--- config.mk ---
export PLATFORM = ihp-sg13g2
export DESIGN_NAME = serial_alu
export DESIGN_NICKNAME = d
export VERILOG_FILES = /design/src/rtl/serial_alu.sv
export SDC_FILE = /design/constraint.sdc
export NUM_CORES = 1
export LEC_CHECK = 0
export ABC_AREA = 1
export BUFFER_PORTS_ARGS = -buffer_cell sg13g2_buf_2
export CAP_MARGIN = 5
export CORE_UTILIZATION = 29
export DETAILED_ROUTE_END_ITERATION = 12
export GPL_ROUTABILITY_DRIVEN = 0
export RECOVER_POWER = 50
export SYNTH_ARGS = -nofsm -noshare
export SYNTH_HDL_FRONTEND = slang
export SYNTH_SLANG_ARGS = --single-unit
--- constraint.sdc ---
create_clock -name clk_i -period 2.15 [get_ports clk_i]
set_input_delay 0.1075 -clock clk_i [delete_from_list [all_inputs] [get_ports clk_i]]
set_output_delay 0.1075 -clock clk_i [all_outputs]
set_load 0.03 [all_outputs]
--- src/rtl/serial_alu.sv ---
// Bit-serial ALU: AND/OR/XOR/ADD/SUB on WIDTH-bit operands, one bit per clock, LSB first.
// Operands and control are captured at start so the inputs may change while the operation runs.
`ifndef CONTROL_WIDTH
`define CONTROL_WIDTH 5
`endif

// state | meaning
// IDLE  | waiting for start_i; outputs hold the last completed result
// RUN   | processing bit cnt_q of the captured operands
// DONE  | results valid, done_o pulses for this single cycle
module serial_alu #(
    parameter int WIDTH = 8,
    parameter int F0    = 0,
    parameter int F1    = 1,
    parameter int F2    = 2,
    parameter int F3    = 3,
    parameter int F4    = 4
) (
    input  logic                      clk_i,
    input  logic                      rst_i,
    input  logic                      start_i,
    input  logic [WIDTH-1:0]          a_i,
    input  logic [WIDTH-1:0]          b_i,
    input  logic [`CONTROL_WIDTH-1:0] f_i,
    input  logic                      carry_in_i,
    input  logic                      borrow_in_i,
    output logic                      busy_o,
    output logic                      done_o,
    output logic [WIDTH-1:0]          result_o,
    output logic                      carry_out_o,
    output logic                      borrow_out_o,
    output logic                      zero_o
);

    localparam int CW = (WIDTH > 1) ? $clog2(WIDTH) : 1;
    localparam logic [CW-1:0] LAST = CW'(WIDTH - 1);

    typedef enum logic [1:0] {S_IDLE, S_RUN, S_DONE} state_t;

    state_t                    state_q, state_d;
    logic [WIDTH-1:0]          a_q, a_d, b_q, b_d, res_sh_q, res_sh_d;
    logic [`CONTROL_WIDTH-1:0] f_q, f_d;
    logic                      c_q, c_d, br_q, br_d;
    logic [CW-1:0]             cnt_q, cnt_d;
    logic                      busy_q, busy_d, done_q, done_d;
    logic [WIDTH-1:0]          result_q, result_d;
    logic                      carry_out_q, carry_out_d, borrow_out_q, borrow_out_d;
    logic                      zero_q, zero_d;

    logic [2:0]       sel;
    logic             ap, bp, bit_r, c_nx, br_nx;
    logic [WIDTH-1:0] res_nx;

    always_comb begin
        sel    = {f_q[F2], f_q[F1], f_q[F0]};
        ap     = a_q[cnt_q] ^ f_q[F4];
        bp     = b_q[cnt_q] & f_q[F3];
        c_nx   = (ap & bp) | (c_q & (ap ^ bp));
        br_nx  = (~ap & bp) | (br_q & ~(ap ^ bp));
        case (sel)
            3'b000:  bit_r = ap & bp;
            3'b001:  bit_r = ap | bp;
            3'b010:  bit_r = ap ^ bp;
            3'b011:  bit_r = ap ^ bp ^ c_q;
            3'b100:  bit_r = ap ^ bp ^ br_q;
            default: bit_r = 1'b0;
        endcase
        // each bit enters at the MSB, so after WIDTH shifts bit 0 sits at the LSB
        res_nx = {bit_r, res_sh_q[WIDTH-1:1]};
    end

    always_comb begin
        state_d      = state_q;
        a_d          = a_q;
        b_d          = b_q;
        f_d          = f_q;
        c_d          = c_q;
        br_d         = br_q;
        cnt_d        = cnt_q;
        res_sh_d     = res_sh_q;
        busy_d       = busy_q;
        done_d       = 1'b0;
        result_d     = result_q;
        carry_out_d  = carry_out_q;
        borrow_out_d = borrow_out_q;
        zero_d       = zero_q;
        case (state_q)
            S_IDLE: begin
                if (start_i) begin
                    a_d     = a_i;
                    b_d     = b_i;
                    f_d     = f_i;
                    c_d     = carry_in_i;
                    br_d    = borrow_in_i;
                    cnt_d   = '0;
                    state_d = S_RUN;
                    busy_d  = 1'b1;
                end
            end
            S_RUN: begin
                res_sh_d = res_nx;
                c_d      = c_nx;
                br_d     = br_nx;
                cnt_d    = cnt_q + CW'(1);
                if (cnt_q == LAST) begin
                    state_d      = S_DONE;
                    busy_d       = 1'b0;
                    done_d       = 1'b1;
                    cnt_d        = '0;
                    result_d     = res_nx;
                    carry_out_d  = (sel == 3'b011) & c_nx;
                    borrow_out_d = (sel == 3'b100) & br_nx;
                    zero_d       = ~|res_nx;
                end
            end
            default: begin
                state_d = S_IDLE;
                busy_d  = 1'b0;
            end
        endcase
    end

    always_ff @(posedge clk_i) begin
        if (rst_i) begin
            state_q      <= S_IDLE;
            a_q          <= '0;
            b_q          <= '0;
            f_q          <= '0;
            c_q          <= 1'b0;
            br_q         <= 1'b0;
            cnt_q        <= '0;
            res_sh_q     <= '0;
            busy_q       <= 1'b0;
            done_q       <= 1'b0;
            result_q     <= '0;
            carry_out_q  <= 1'b0;
            borrow_out_q <= 1'b0;
            zero_q       <= 1'b1;
        end else begin
            state_q      <= state_d;
            a_q          <= a_d;
            b_q          <= b_d;
            f_q          <= f_d;
            c_q          <= c_d;
            br_q         <= br_d;
            cnt_q        <= cnt_d;
            res_sh_q     <= res_sh_d;
            busy_q       <= busy_d;
            done_q       <= done_d;
            result_q     <= result_d;
            carry_out_q  <= carry_out_d;
            borrow_out_q <= borrow_out_d;
            zero_q       <= zero_d;
        end
    end

    assign busy_o       = busy_q;
    assign done_o       = done_q;
    assign result_o     = result_q;
    assign carry_out_o  = carry_out_q;
    assign borrow_out_o = borrow_out_q;
    assign zero_o       = zero_q;

endmodule

==> results of run 1 <==
logic make-up (layout without fill, tap and decap cells):
logic type / Yosys count / count (layout) / synth area share (%)
and+or+nand+nor: 90 / 90 / 18.2
other: 1 / 47 / 0.174
buffers and inverters: 57 / 112 / 8.35
AOI/OAI and AO/OA: 81 / 81 / 18.1
DFF: 47 / 47 / 55.2
worst min-delay path: cells and delay by family:
family | cells | cell delay, ns
AO/OA/AOI/OAI | 1 | 0.04
buffers and inverters | 2 | 0.09
through the flow:
stage / total power, mW / area [µm²] / hold WS, ns
after CTS: 1.74 / 5040 / 0.0230
after global placement: 1.39 / 4900 / 0.275
final: 1.72 / 5000 / 0.0370
after detailed placement: 1.40 / 4900 / 0.276
after floorplan: 1.35 / 4510 / 0.160
after global routing: 1.79 / 5000 / 0.0126
power by group through the flow:
stage / combinational, mW / clock [mW] / sequential, mW
floorplan: 0.0933 / 0 / 1.26
global placement: 0.134 / 0 / 1.26
detailed placement: 0.137 / 0 / 1.26
CTS: 0.137 / 0.355 / 1.25
global route: 0.156 / 0.386 / 1.25
finish: 0.136 / 0.338 / 1.25
layer usage:
metal	share of wire (%)	GRT usage, %	vias up
Metal2	57	11.4	804
Metal1	-	-	1076
Metal4	1.9	0	0
Metal5	0	0	-
Metal3	41	6.39	16
layout make-up:
cell class	count	area, µm²
multi-input combinational	171	1500
clock buffer	9	131
tie	47	341
clock inverter	1	5.44
timing repair buffer	52	423
sequential	47	2300
inverter	50	296
fill	929	9010
worst max path at each step:
stage                               end                   from
3_5_place_dp   res_sh_q[7]$_SDFFE_PP0P_  cnt_q[1]$_SDFFE_PP0P_
4_1_cts        result_o[7]$_SDFFE_PP0P_  cnt_q[1]$_SDFFE_PP0P_
3_3_place_gp   result_o[7]$_SDFFE_PP0P_  cnt_q[1]$_SDFFE_PP0P_
2_1_floorplan  result_o[7]$_SDFFE_PP0P_  cnt_q[1]$_SDFFE_PP0P_
6_report       result_o[7]$_SDFFE_PP0P_  cnt_q[1]$_SDFFE_PP0P_
5_1_grt        result_o[6]$_SDFFE_PP0P_  cnt_q[1]$_SDFFE_PP0P_
sequential cells by signal (all words and copies together) (netlist names), 3 cells and up:
name and cells:
result_o 8, b_q 8, a_q 8, f_q 5, res_sh_q 7, cnt_q 3
cells in the final DEF, fill, tap and decap left out, drive strengths merged:
cell     n
nand2b   2
a21oi   38
buf     61
nor4     1
dfrbpq  47
a22oi    2
o21ai   41
nor3     5
and2     1
nor2    16
nor2b    1
nand3    8
nand3b   1
nand2   52
tiehi   47
inv     51
nand4    2
or2      1
==> metrics, run 1 <==
status finished, final reports clean; DIE HEIGHT between 150 and 200 µm; post_cts resized 0; Layout Area Growth over Synthesis 19.8%; post-CTS setup repair buffer count 0; max-fanout violation count 0; maximum clock frequency 675 MHz; worst setup margin 0.668 ns; FF-to-FF Start cnt_q[1]$_SDFFE_PP0P_; most used cell, CP nand2_1; I/O Buffers 38; DR WL Metal3 2970 µm; largest net degree at the start of global routing 9; Num CTS Buffers 9; share of the synthesized area in the top cell type 55.2%; VDD IR max 5.07 mV; Worst setup EP type flop; clk root buf buf_4; Placement Setup Slack 0.725 ns; Min-Delay Startpoint b_i[2]; initial antenna violation count 0; GRT overflow 0; total number of vias ~1.9k; Yosys reg bits 47; vias in the first global route 2000; HPWL Detailed 5970 µm; switch share 16.6%; fraction of the yosys area taken by sequential cells 55.2%; NetSw 0.285 mW; ant diodes 0; Critical-path top delay cell dfrbpq_1; first-pass GRT wire length 11600 µm; Worst Max-Slew Pin Slew ~0.39 ns; worst-path cell chain nand2_1 -> nor3_2 -> a21oi_2 -> a21oi_2 -> nand3_1 -> nand2_1 -> nand2_1 -> nand3_1 -> nand2_2 -> nor2_1 -> nor2_1; family with the most delay on the worst path simple AND/OR/NAND/NOR gates; Hold EP b_q[2]$_SDFFE_PP0P_; initial core utilization 29.8%; Synth cell types 26; Worst R2R End result_o[7]$_SDFFE_PP0P_; RSZ-0062 raised after global routing false; ranking of synthesized cells by area dfrbpq_1, o21ai_1, nand2_1; top cells by count, synth dfrbpq_1, inv_1, nand2_1; full die area around 24000 µm²; area of the core ~14000 µm²; antenna-violating nets left 0; # DRC 0; Critical Path Max Stage Delay 0.33 ns; drt wl/cell 19.3 µm; CP max FO 8; Metal2 Wirelength 4170 µm; # hold bufs at CTS 0; WL Metal4 140 µm; Final Setup Violations 0; Max Clock Skew about 0.0068 ns; Skew-Pair Late Insertion Delay 0.23 ns; First-pass DRT Iterations 5; Mapped Cells 276; number of well taps 0; TNS Setup 0 ns; worst hold-check path type input pin to flop; Via-to-Cell Ratio 5.03; pwr/cell area 344 nW/µm²; most used flip-flop cell after synthesis dfrbpq_1; Comb pwr share under 10%; Pins Over Slew Limit 0; # H-tree levels 3; worst-case reg-to-reg path depth 11; crit start category flop; Critical path buffers and inverters 0; final WL between 7000 and 8000 µm; Max-cap violations 0; Ys Warns 1; Clock Sinks 47; FP Rows 31; Leak approximately 580 nW; fin util between 30% and 40%; initial DRC count 82; Synth area leader dfrbpq_1; number of top-level pins 39; gr usage total about 4.3%; Non-Filler Instances 377; share of post-route cells with drive strength above 1 13.3%; fin nets 404; flop-to-flop setup slack 0.67 ns; CP arrival between 1.5 and 2 ns; fin crit period ~1.5 ns; Clk pwr share 19.6%; worst setup path class flop to flop; Seq pwr share 72.4%; Syn Area/Cell between 15 and 20 µm²; Max-slew headroom 84.5%; fin crit share slightly below 70%; Post-Syn Area 4170 µm²; Hold Path Stages 3; CTS tree built; internal power between 1 and 1.5 mW; DP Cell Count ~370; clock-pin slew on the worst setup and hold paths 0.04 ns; die width 155 µm; CP Data Required Time approximately 2.3 ns; critical path depth in cells 11; Hold Fails Final Rpt 0; most numerous cell in the Yosys netlist dfrbpq_1; CTS Buffer Depth 2
Power figures use the tool's default switching activity.
==> inputs of run 2 (changes only) <==
--- a/config.mk
+++ b/config.mk
@@ -5,7 +5,7 @@
 export SDC_FILE = /design/constraint.sdc
 export NUM_CORES = 1
 export LEC_CHECK = 0
-export ABC_AREA = 1
+export ABC_AREA = 0
 export BUFFER_PORTS_ARGS = -buffer_cell sg13g2_buf_2
 export CAP_MARGIN = 5
 export CORE_UTILIZATION = 29
==> constraint.sdc (replaced) <==
create_clock -name clk_i -period 1.6 [get_ports clk_i]
set_input_delay 0.08 -clock clk_i [delete_from_list [all_inputs] [get_ports clk_i]]
set_output_delay 0.08 -clock clk_i [all_outputs]
set_load 0.03 [all_outputs]
==> metrics, run 2 <==
VDD IR max 4.45 mV (-12%); DP Cell Count 351 (-4.4%); Layout Area Growth over Synthesis 22.8%; fin crit share 97.2% (+28 points); FILL cells 938 (+0.97%); crit start category flop; Max-cap violations 0 (unchanged); CP Data Required Time 1.72 ns (-0.55 ns); FF/Latch Area 2300 µm² (about the same); share of the synthesized area in the top cell type 54.2% (-1.0 points); maximum clock frequency 643 MHz (-4.8%); largest net degree at the start of global routing 9 (unchanged); clk root buf buf_4; Skew-Pair Late Insertion Delay 0.23 ns (about the same); HPWL Detailed 6030 µm (+0.90%); number of top-level pins 39 (unchanged); Post-Syn Area 4250 µm² (+1.9%); Final Setup Violations 0 (unchanged); initial antenna violation count 0 (unchanged); gr usage total 4.49% (+0.18 points); die width 156 µm (+0.72%); drt wl/cell 20.4 µm (+5.4%); total number of vias 1941 (+2.4%); GRT overflow 0 (unchanged); share of post-route cells with drive strength above 1 11.3% (-2.0 points); full die area 24400 µm² (+1.5%); RSZ-0062 raised after global routing true; fin nets 399 (-1.2%); final WL 7580 µm (+4.0%); Pins Over Slew Limit 0 (unchanged); vias in the first global route 2059 (+2.9%); Placement Setup Slack -0.000926 ns (-0.726 ns); TNS Setup 0 ns (unchanged); Max Clock Skew 0.00457 ns (-0.00222 ns); Num CTS Buffers 9 (unchanged); ranking of synthesized cells by area dfrbpq_1, nand2_1, a21oi_1; Worst Max-Slew Pin Slew 0.357 ns (-0.0316 ns); most frequent cells in the layout nand2_1, tiehi, dfrbpq_1; Synth area leader dfrbpq_1; top cells by count, synth nand2_1, dfrbpq_1, a21oi_1; first-pass GRT wire length 12200 µm (+5.4%); DIE HEIGHT 156 µm (+0.72%); First-pass DRT Iterations 4 (-1); Syn Area/Cell 16.4 µm² (+8.6%); Non-Filler Instances 372 (-1.3%); worst setup margin 0.0440 ns (-0.624 ns); initial core utilization 30.1% (+0.32 points); CP max FO 5 (-3); clock-pin slew on the worst setup and hold paths 0.05 ns (about the same); initial DRC count 89 (+8.5%); Yosys reg bits 47 (unchanged); Mapped Cells 259 (-6.2%); # H-tree levels 3 (unchanged); ant diodes 0 (unchanged); worst hold-check path type input pin to flop; Hold Fails Final Rpt 0 (unchanged); Ys Warns 1 (unchanged); # DRC 0 (unchanged); fraction of the yosys area taken by sequential cells 54.2% (-1.0 points); Max-slew headroom 85.8% (+1.3 points); status finished, final reports clean; area of the core 14100 µm² (+0.80%); max-fanout violation count 0 (unchanged); Leak 568 nW (-1.3%); number of well taps 0 (unchanged); Clock Sinks 47 (unchanged); most used flip-flop cell after synthesis dfrbpq_1; CTS tree built; I/O Buffers 38 (unchanged); worst setup path class flop to flop; Pwr Total 2.27 mW (+32%); FP Rows 31 (unchanged); Via-to-Cell Ratio 5.22 (+3.7%); most common cell after layout, fill and taps aside nand2_1; Synth cell types 28 (+7.7%); antenna-violating nets left 0 (unchanged); fin crit period 1.56 ns (+0.0741 ns); CTS Buffer Depth 2 (unchanged); pwr/cell area 435 nW/µm² (+27%); most numerous cell in the Yosys netlist nand2_1; fin util 37.0% (+1.3 points); CP arrival 1.67 ns (+0.07 ns); Worst setup EP type flop; area of the multi-input gates 1710 µm² (+14%)
-- run 2: critical path, stage by stage, from the launching register on --
cell      delay (ns)
dfrbpq_2        0.23
mux2_2          0.19
mux4_1          0.20
xor2_1          0.13
buf_2           0.12
nand4_1         0.05
nand4_1         0.11
a221oi_1        0.25
a21o_1          0.16
-- run 2: worst paths after layout --
kind / slack (ns) / endpoint / depth (start not counted) / from
setup / recovery: 0.04 / zero_o$_SDFFE_PP1P_ / 8 / cnt_q[1]$_SDFFE_PP0P_
hold / removal: 0.02 / f_q[2]$_SDFFE_PP0P_ / 3 / f_i[2]
setup reg to reg: 0.04 / zero_o$_SDFFE_PP1P_ / 8 / cnt_q[1]$_SDFFE_PP0P_
hold reg to reg: 0.30 / result_o[6]$_SDFFE_PP0P_ / 2 / result_o[6]$_SDFFE_PP0P_
-- run 2: logic make-up (layout without fill, tap and decap cells) --
family | after synthesis | in the layout | share of synthesized area [%]
compound gates | 59 | 59 | 13.3
other cells | 1 | 47 | 0.171
simple gates | 117 | 117 | 21.5
mux | 9 | 9 | 4.40
buf+inv | 23 | 90 | 5.38
xor+xnor | 3 | 3 | 1.02
flops | 47 | 47 | 54.2
-- run 2: report_power, final --
part / total, mW / internal [mW] / switching [mW]
clock: 0.456 / 0.209 / 0.247
sequential: 1.65 / 1.63 / 0.0193
combinational: 0.169 / 0.0769 / 0.0919
-- run 2: stage by stage --
stage                     hold slack [ns]  cell area (µm²)
after floorplan                     0.186             4580
after global placement              0.228             4930
after detailed placement            0.229             4930
after CTS                        0.000545             5150
after global routing              0.00143             5220
final                              0.0189             5220
-- run 2: cell type report --
type	count	share of cell area [%]
multi-input combinational	188	32.8
clock buffer	9	2.50
tie	47	6.54
sequential	47	44.2
clock inverter	1	0.104
inverter	8	0.834
timing repair buffer	72	13.1
-- run 2: timing repair --
action	4_1_cts	5_1_grt
pin swaps	1	7
hold buffers	5	5
hold endpoints to repair	5	5
setup endpoints to repair	1	3
resized for setup	1	2
setup buffers	0	1
-- run 2: per-layer routing --
metal	up-vias	wire length, µm	GRT usage [%]
Metal1	1086	-	-
Metal2	835	3950	10.9
Metal3	20	3450	7.42
Metal4	0	170	0
Metal5	-	0	0
==> inputs of run 3 (changes only) <==
==> constraint.sdc (replaced) <==
create_clock -name clk_i -period 1.8 [get_ports clk_i]
set_input_delay 0.09 -clock clk_i [delete_from_list [all_inputs] [get_ports clk_i]]
set_output_delay 0.09 -clock clk_i [all_outputs]
set_load 0.05 [all_outputs]
==> metrics, run 3 (synthesis results as in run 2) <==
FP Rows 31 (unchanged); Clock Sinks 47 (unchanged); Seq pwr share 72.6% (about the same); CTS Buffer Depth 2 (unchanged); gr usage total 4.48% (-0.0082 points); post_cts resized 0 (-1); post-CTS setup repair buffer count 0 (unchanged); number of well taps 0 (unchanged); DP Cell Count 349 (-0.57%); Worst setup EP type flop; initial DRC count 81 (-9.0%); most common cell after layout, fill and taps aside nand2_1; flop-to-flop setup slack 0.11 ns (+0.07 ns); # H-tree levels 3 (unchanged); Clk pwr share 20.5% (+0.4 points); Layout Area Growth over Synthesis 19.0%; die width 156 µm (unchanged); First-pass DRT Iterations 4 (unchanged); drt wl/cell 21.0 µm (+3.1%); initial antenna violation count 0 (unchanged); Num CTS Buffers 9 (unchanged); Pwr Total 2.02 mW (-11%); internal power 1.69 mW (-12%); share of post-route cells with drive strength above 1 10.2% (-1.1 points); NetSw 0.326 mW (-8.9%); Via-to-Cell Ratio 5.29 (+1.4%); CTS tree built; maximum clock frequency 593 MHz (-7.7%); Crit. Startpoint cnt_q[1]$_SDFFE_PP0P_; CP max FO 8 (+3); Max Clock Skew 0.00691 ns (+0.00234 ns); vias in the first global route 2036 (-1.1%); clk root buf buf_4; Hold Fails Final Rpt 0 (unchanged); worst hold-check path type input pin to flop; Comb pwr share 6.9% (-0.5 points); ant diodes 0 (unchanged); total number of vias 1916 (-1.3%); largest net degree at the start of global routing 9 (unchanged); fin nets 389 (-2.5%); antenna-violating nets left 0 (unchanged); worst-case reg-to-reg path depth 8 (unchanged); Final Setup Violations 0 (unchanged); RSZ-0062 raised after global routing false; initial core utilization 30.1% (unchanged); CP Data Required Time 1.92 ns (+0.20 ns); max-fanout violation count 0 (unchanged); fin crit share 93.7% (-3.6 points); full die area 24400 µm² (unchanged); Skew-Pair Late Insertion Delay 0.23 ns (about the same); Non-Filler Instances 362 (-2.7%); first-pass GRT wire length 12200 µm (-0.12%); DIE HEIGHT 156 µm (unchanged); most frequent cells in the layout nand2_1, dfrbpq_1, tiehi; # DRC 0 (unchanged); capture point of the worst path zero_o$_SDFFE_PP1P_; switch share 16.2% (+0.41 points); Worst Max-Slew Pin Slew 0.365 ns (+0.00827 ns); FF-to-FF Start cnt_q[1]$_SDFFE_PP0P_; Pins Over Slew Limit 0 (unchanged); pwr/cell area 399 nW/µm² (-8.4%); TNS Setup 0 ns (unchanged); worst setup path class flop to flop; status finished, final reports clean; final WL 7600 µm (+0.33%); clock-pin slew on the worst setup and hold paths 0.05 ns (about the same); VDD IR max 3.32 mV (-25%); Hold Slack 0.0211 ns (+0.00221 ns); number of top-level pins 39 (unchanged); HPWL Detailed 6100 µm (+1.2%); Worst R2R End zero_o$_SDFFE_PP1P_; area of the core 14100 µm² (unchanged); I/O Buffers 38 (unchanged); Min-Delay Startpoint f_i[1]; CP arrival 1.81 ns (+0.14 ns); GRT overflow 0 (unchanged); crit start category flop; Max-slew headroom 85.4% (-0.33 points); fin crit period 1.69 ns (+0.130 ns); Leak 578 nW (+1.7%); Max-cap violations 0 (unchanged)
-- run 3: cell types whose count changed in the layout (fill, tap and decap cells not counted) --
cell and change:
dfrbpq_1 +1, dlygate4sd3_1 -7, buf_4 -3, buf_2 -1, buf_1 +1, dfrbpq_2 -1
-- run 3: worst min-delay path by stage --
| stage | endpoint | slack, ns | cells after the start |
|---|---|---|---|
| 2_1_floorplan | a_q[0]$_SDFFE_PP0P_ | 0.20 | 2 |
| 3_3_place_gp | result_o[0]$_SDFFE_PP0P_ | 0.25 | 2 |
| 3_5_place_dp | result_o[0]$_SDFFE_PP0P_ | 0.25 | 2 |
| 4_1_cts | f_q[0]$_SDFFE_PP0P_ | 0.006 | 3 |
| 5_1_grt | b_q[0]$_SDFFE_PP0P_ | 0.001 | 3 |
| 6_report | f_q[1]$_SDFFE_PP0P_ | 0.02 | 3 |
-- run 3: routing by layer --
layer	up-vias	wire (µm)	track usage, %
Metal4	2	90	0
Metal2	827	3980	10.8
Metal5	-	2	0
Metal1	1063	-	-
Metal3	24	3530	7.51
-- run 3: power groups by stage --
stage	combinational [mW]	clock [mW]	sequential, mW
3_3_place_gp	0.132	0	1.48
3_5_place_dp	0.135	0	1.48
2_1_floorplan	0.0967	0	1.48
5_1_grt	0.158	0.475	1.46
6_report	0.140	0.413	1.46
4_1_cts	0.137	0.429	1.46
-- run 3: critical path: stages, from the launching register on --
cell,delay [ns]
dfrbpq_1,0.24
buf_1,0.20
mux2_1,0.21
a22oi_1,0.11
a21oi_2,0.14
o21ai_1,0.12
nand4_1,0.14
a221oi_1,0.25
a21o_1,0.16
-- run 3: final cells by class --
class / count / area [µm²]
Clock buffer: 9 / 131
Tie cell: 47 / 341
Clock inverter: 1 / 5.44
Inverter: 8 / 43.5
Multi-Input combinational cell: 188 / 1710
Timing Repair Buffer: 62 / 523
Sequential cell: 47 / 2300
Fill cell: 938 / 9060
-- run 3: timing repair --
action                                  4_1_cts  5_1_grt
hold endpoints to repair                      1        2
hold buffers                                  1        2
endpoints found under the setup margin        0        1
-- run 3: per-stage QoR --
step	setup slack (ns)	cell area (µm²)	util (%)
after floorplan	0.207	4580	-
after global routing	0.00129	5060	35.8
after global placement	0.222	4900	34.7
after detailed placement	0.113	4900	34.7
after CTS	0.105	5050	35.8
final	0.114	5060	35.8
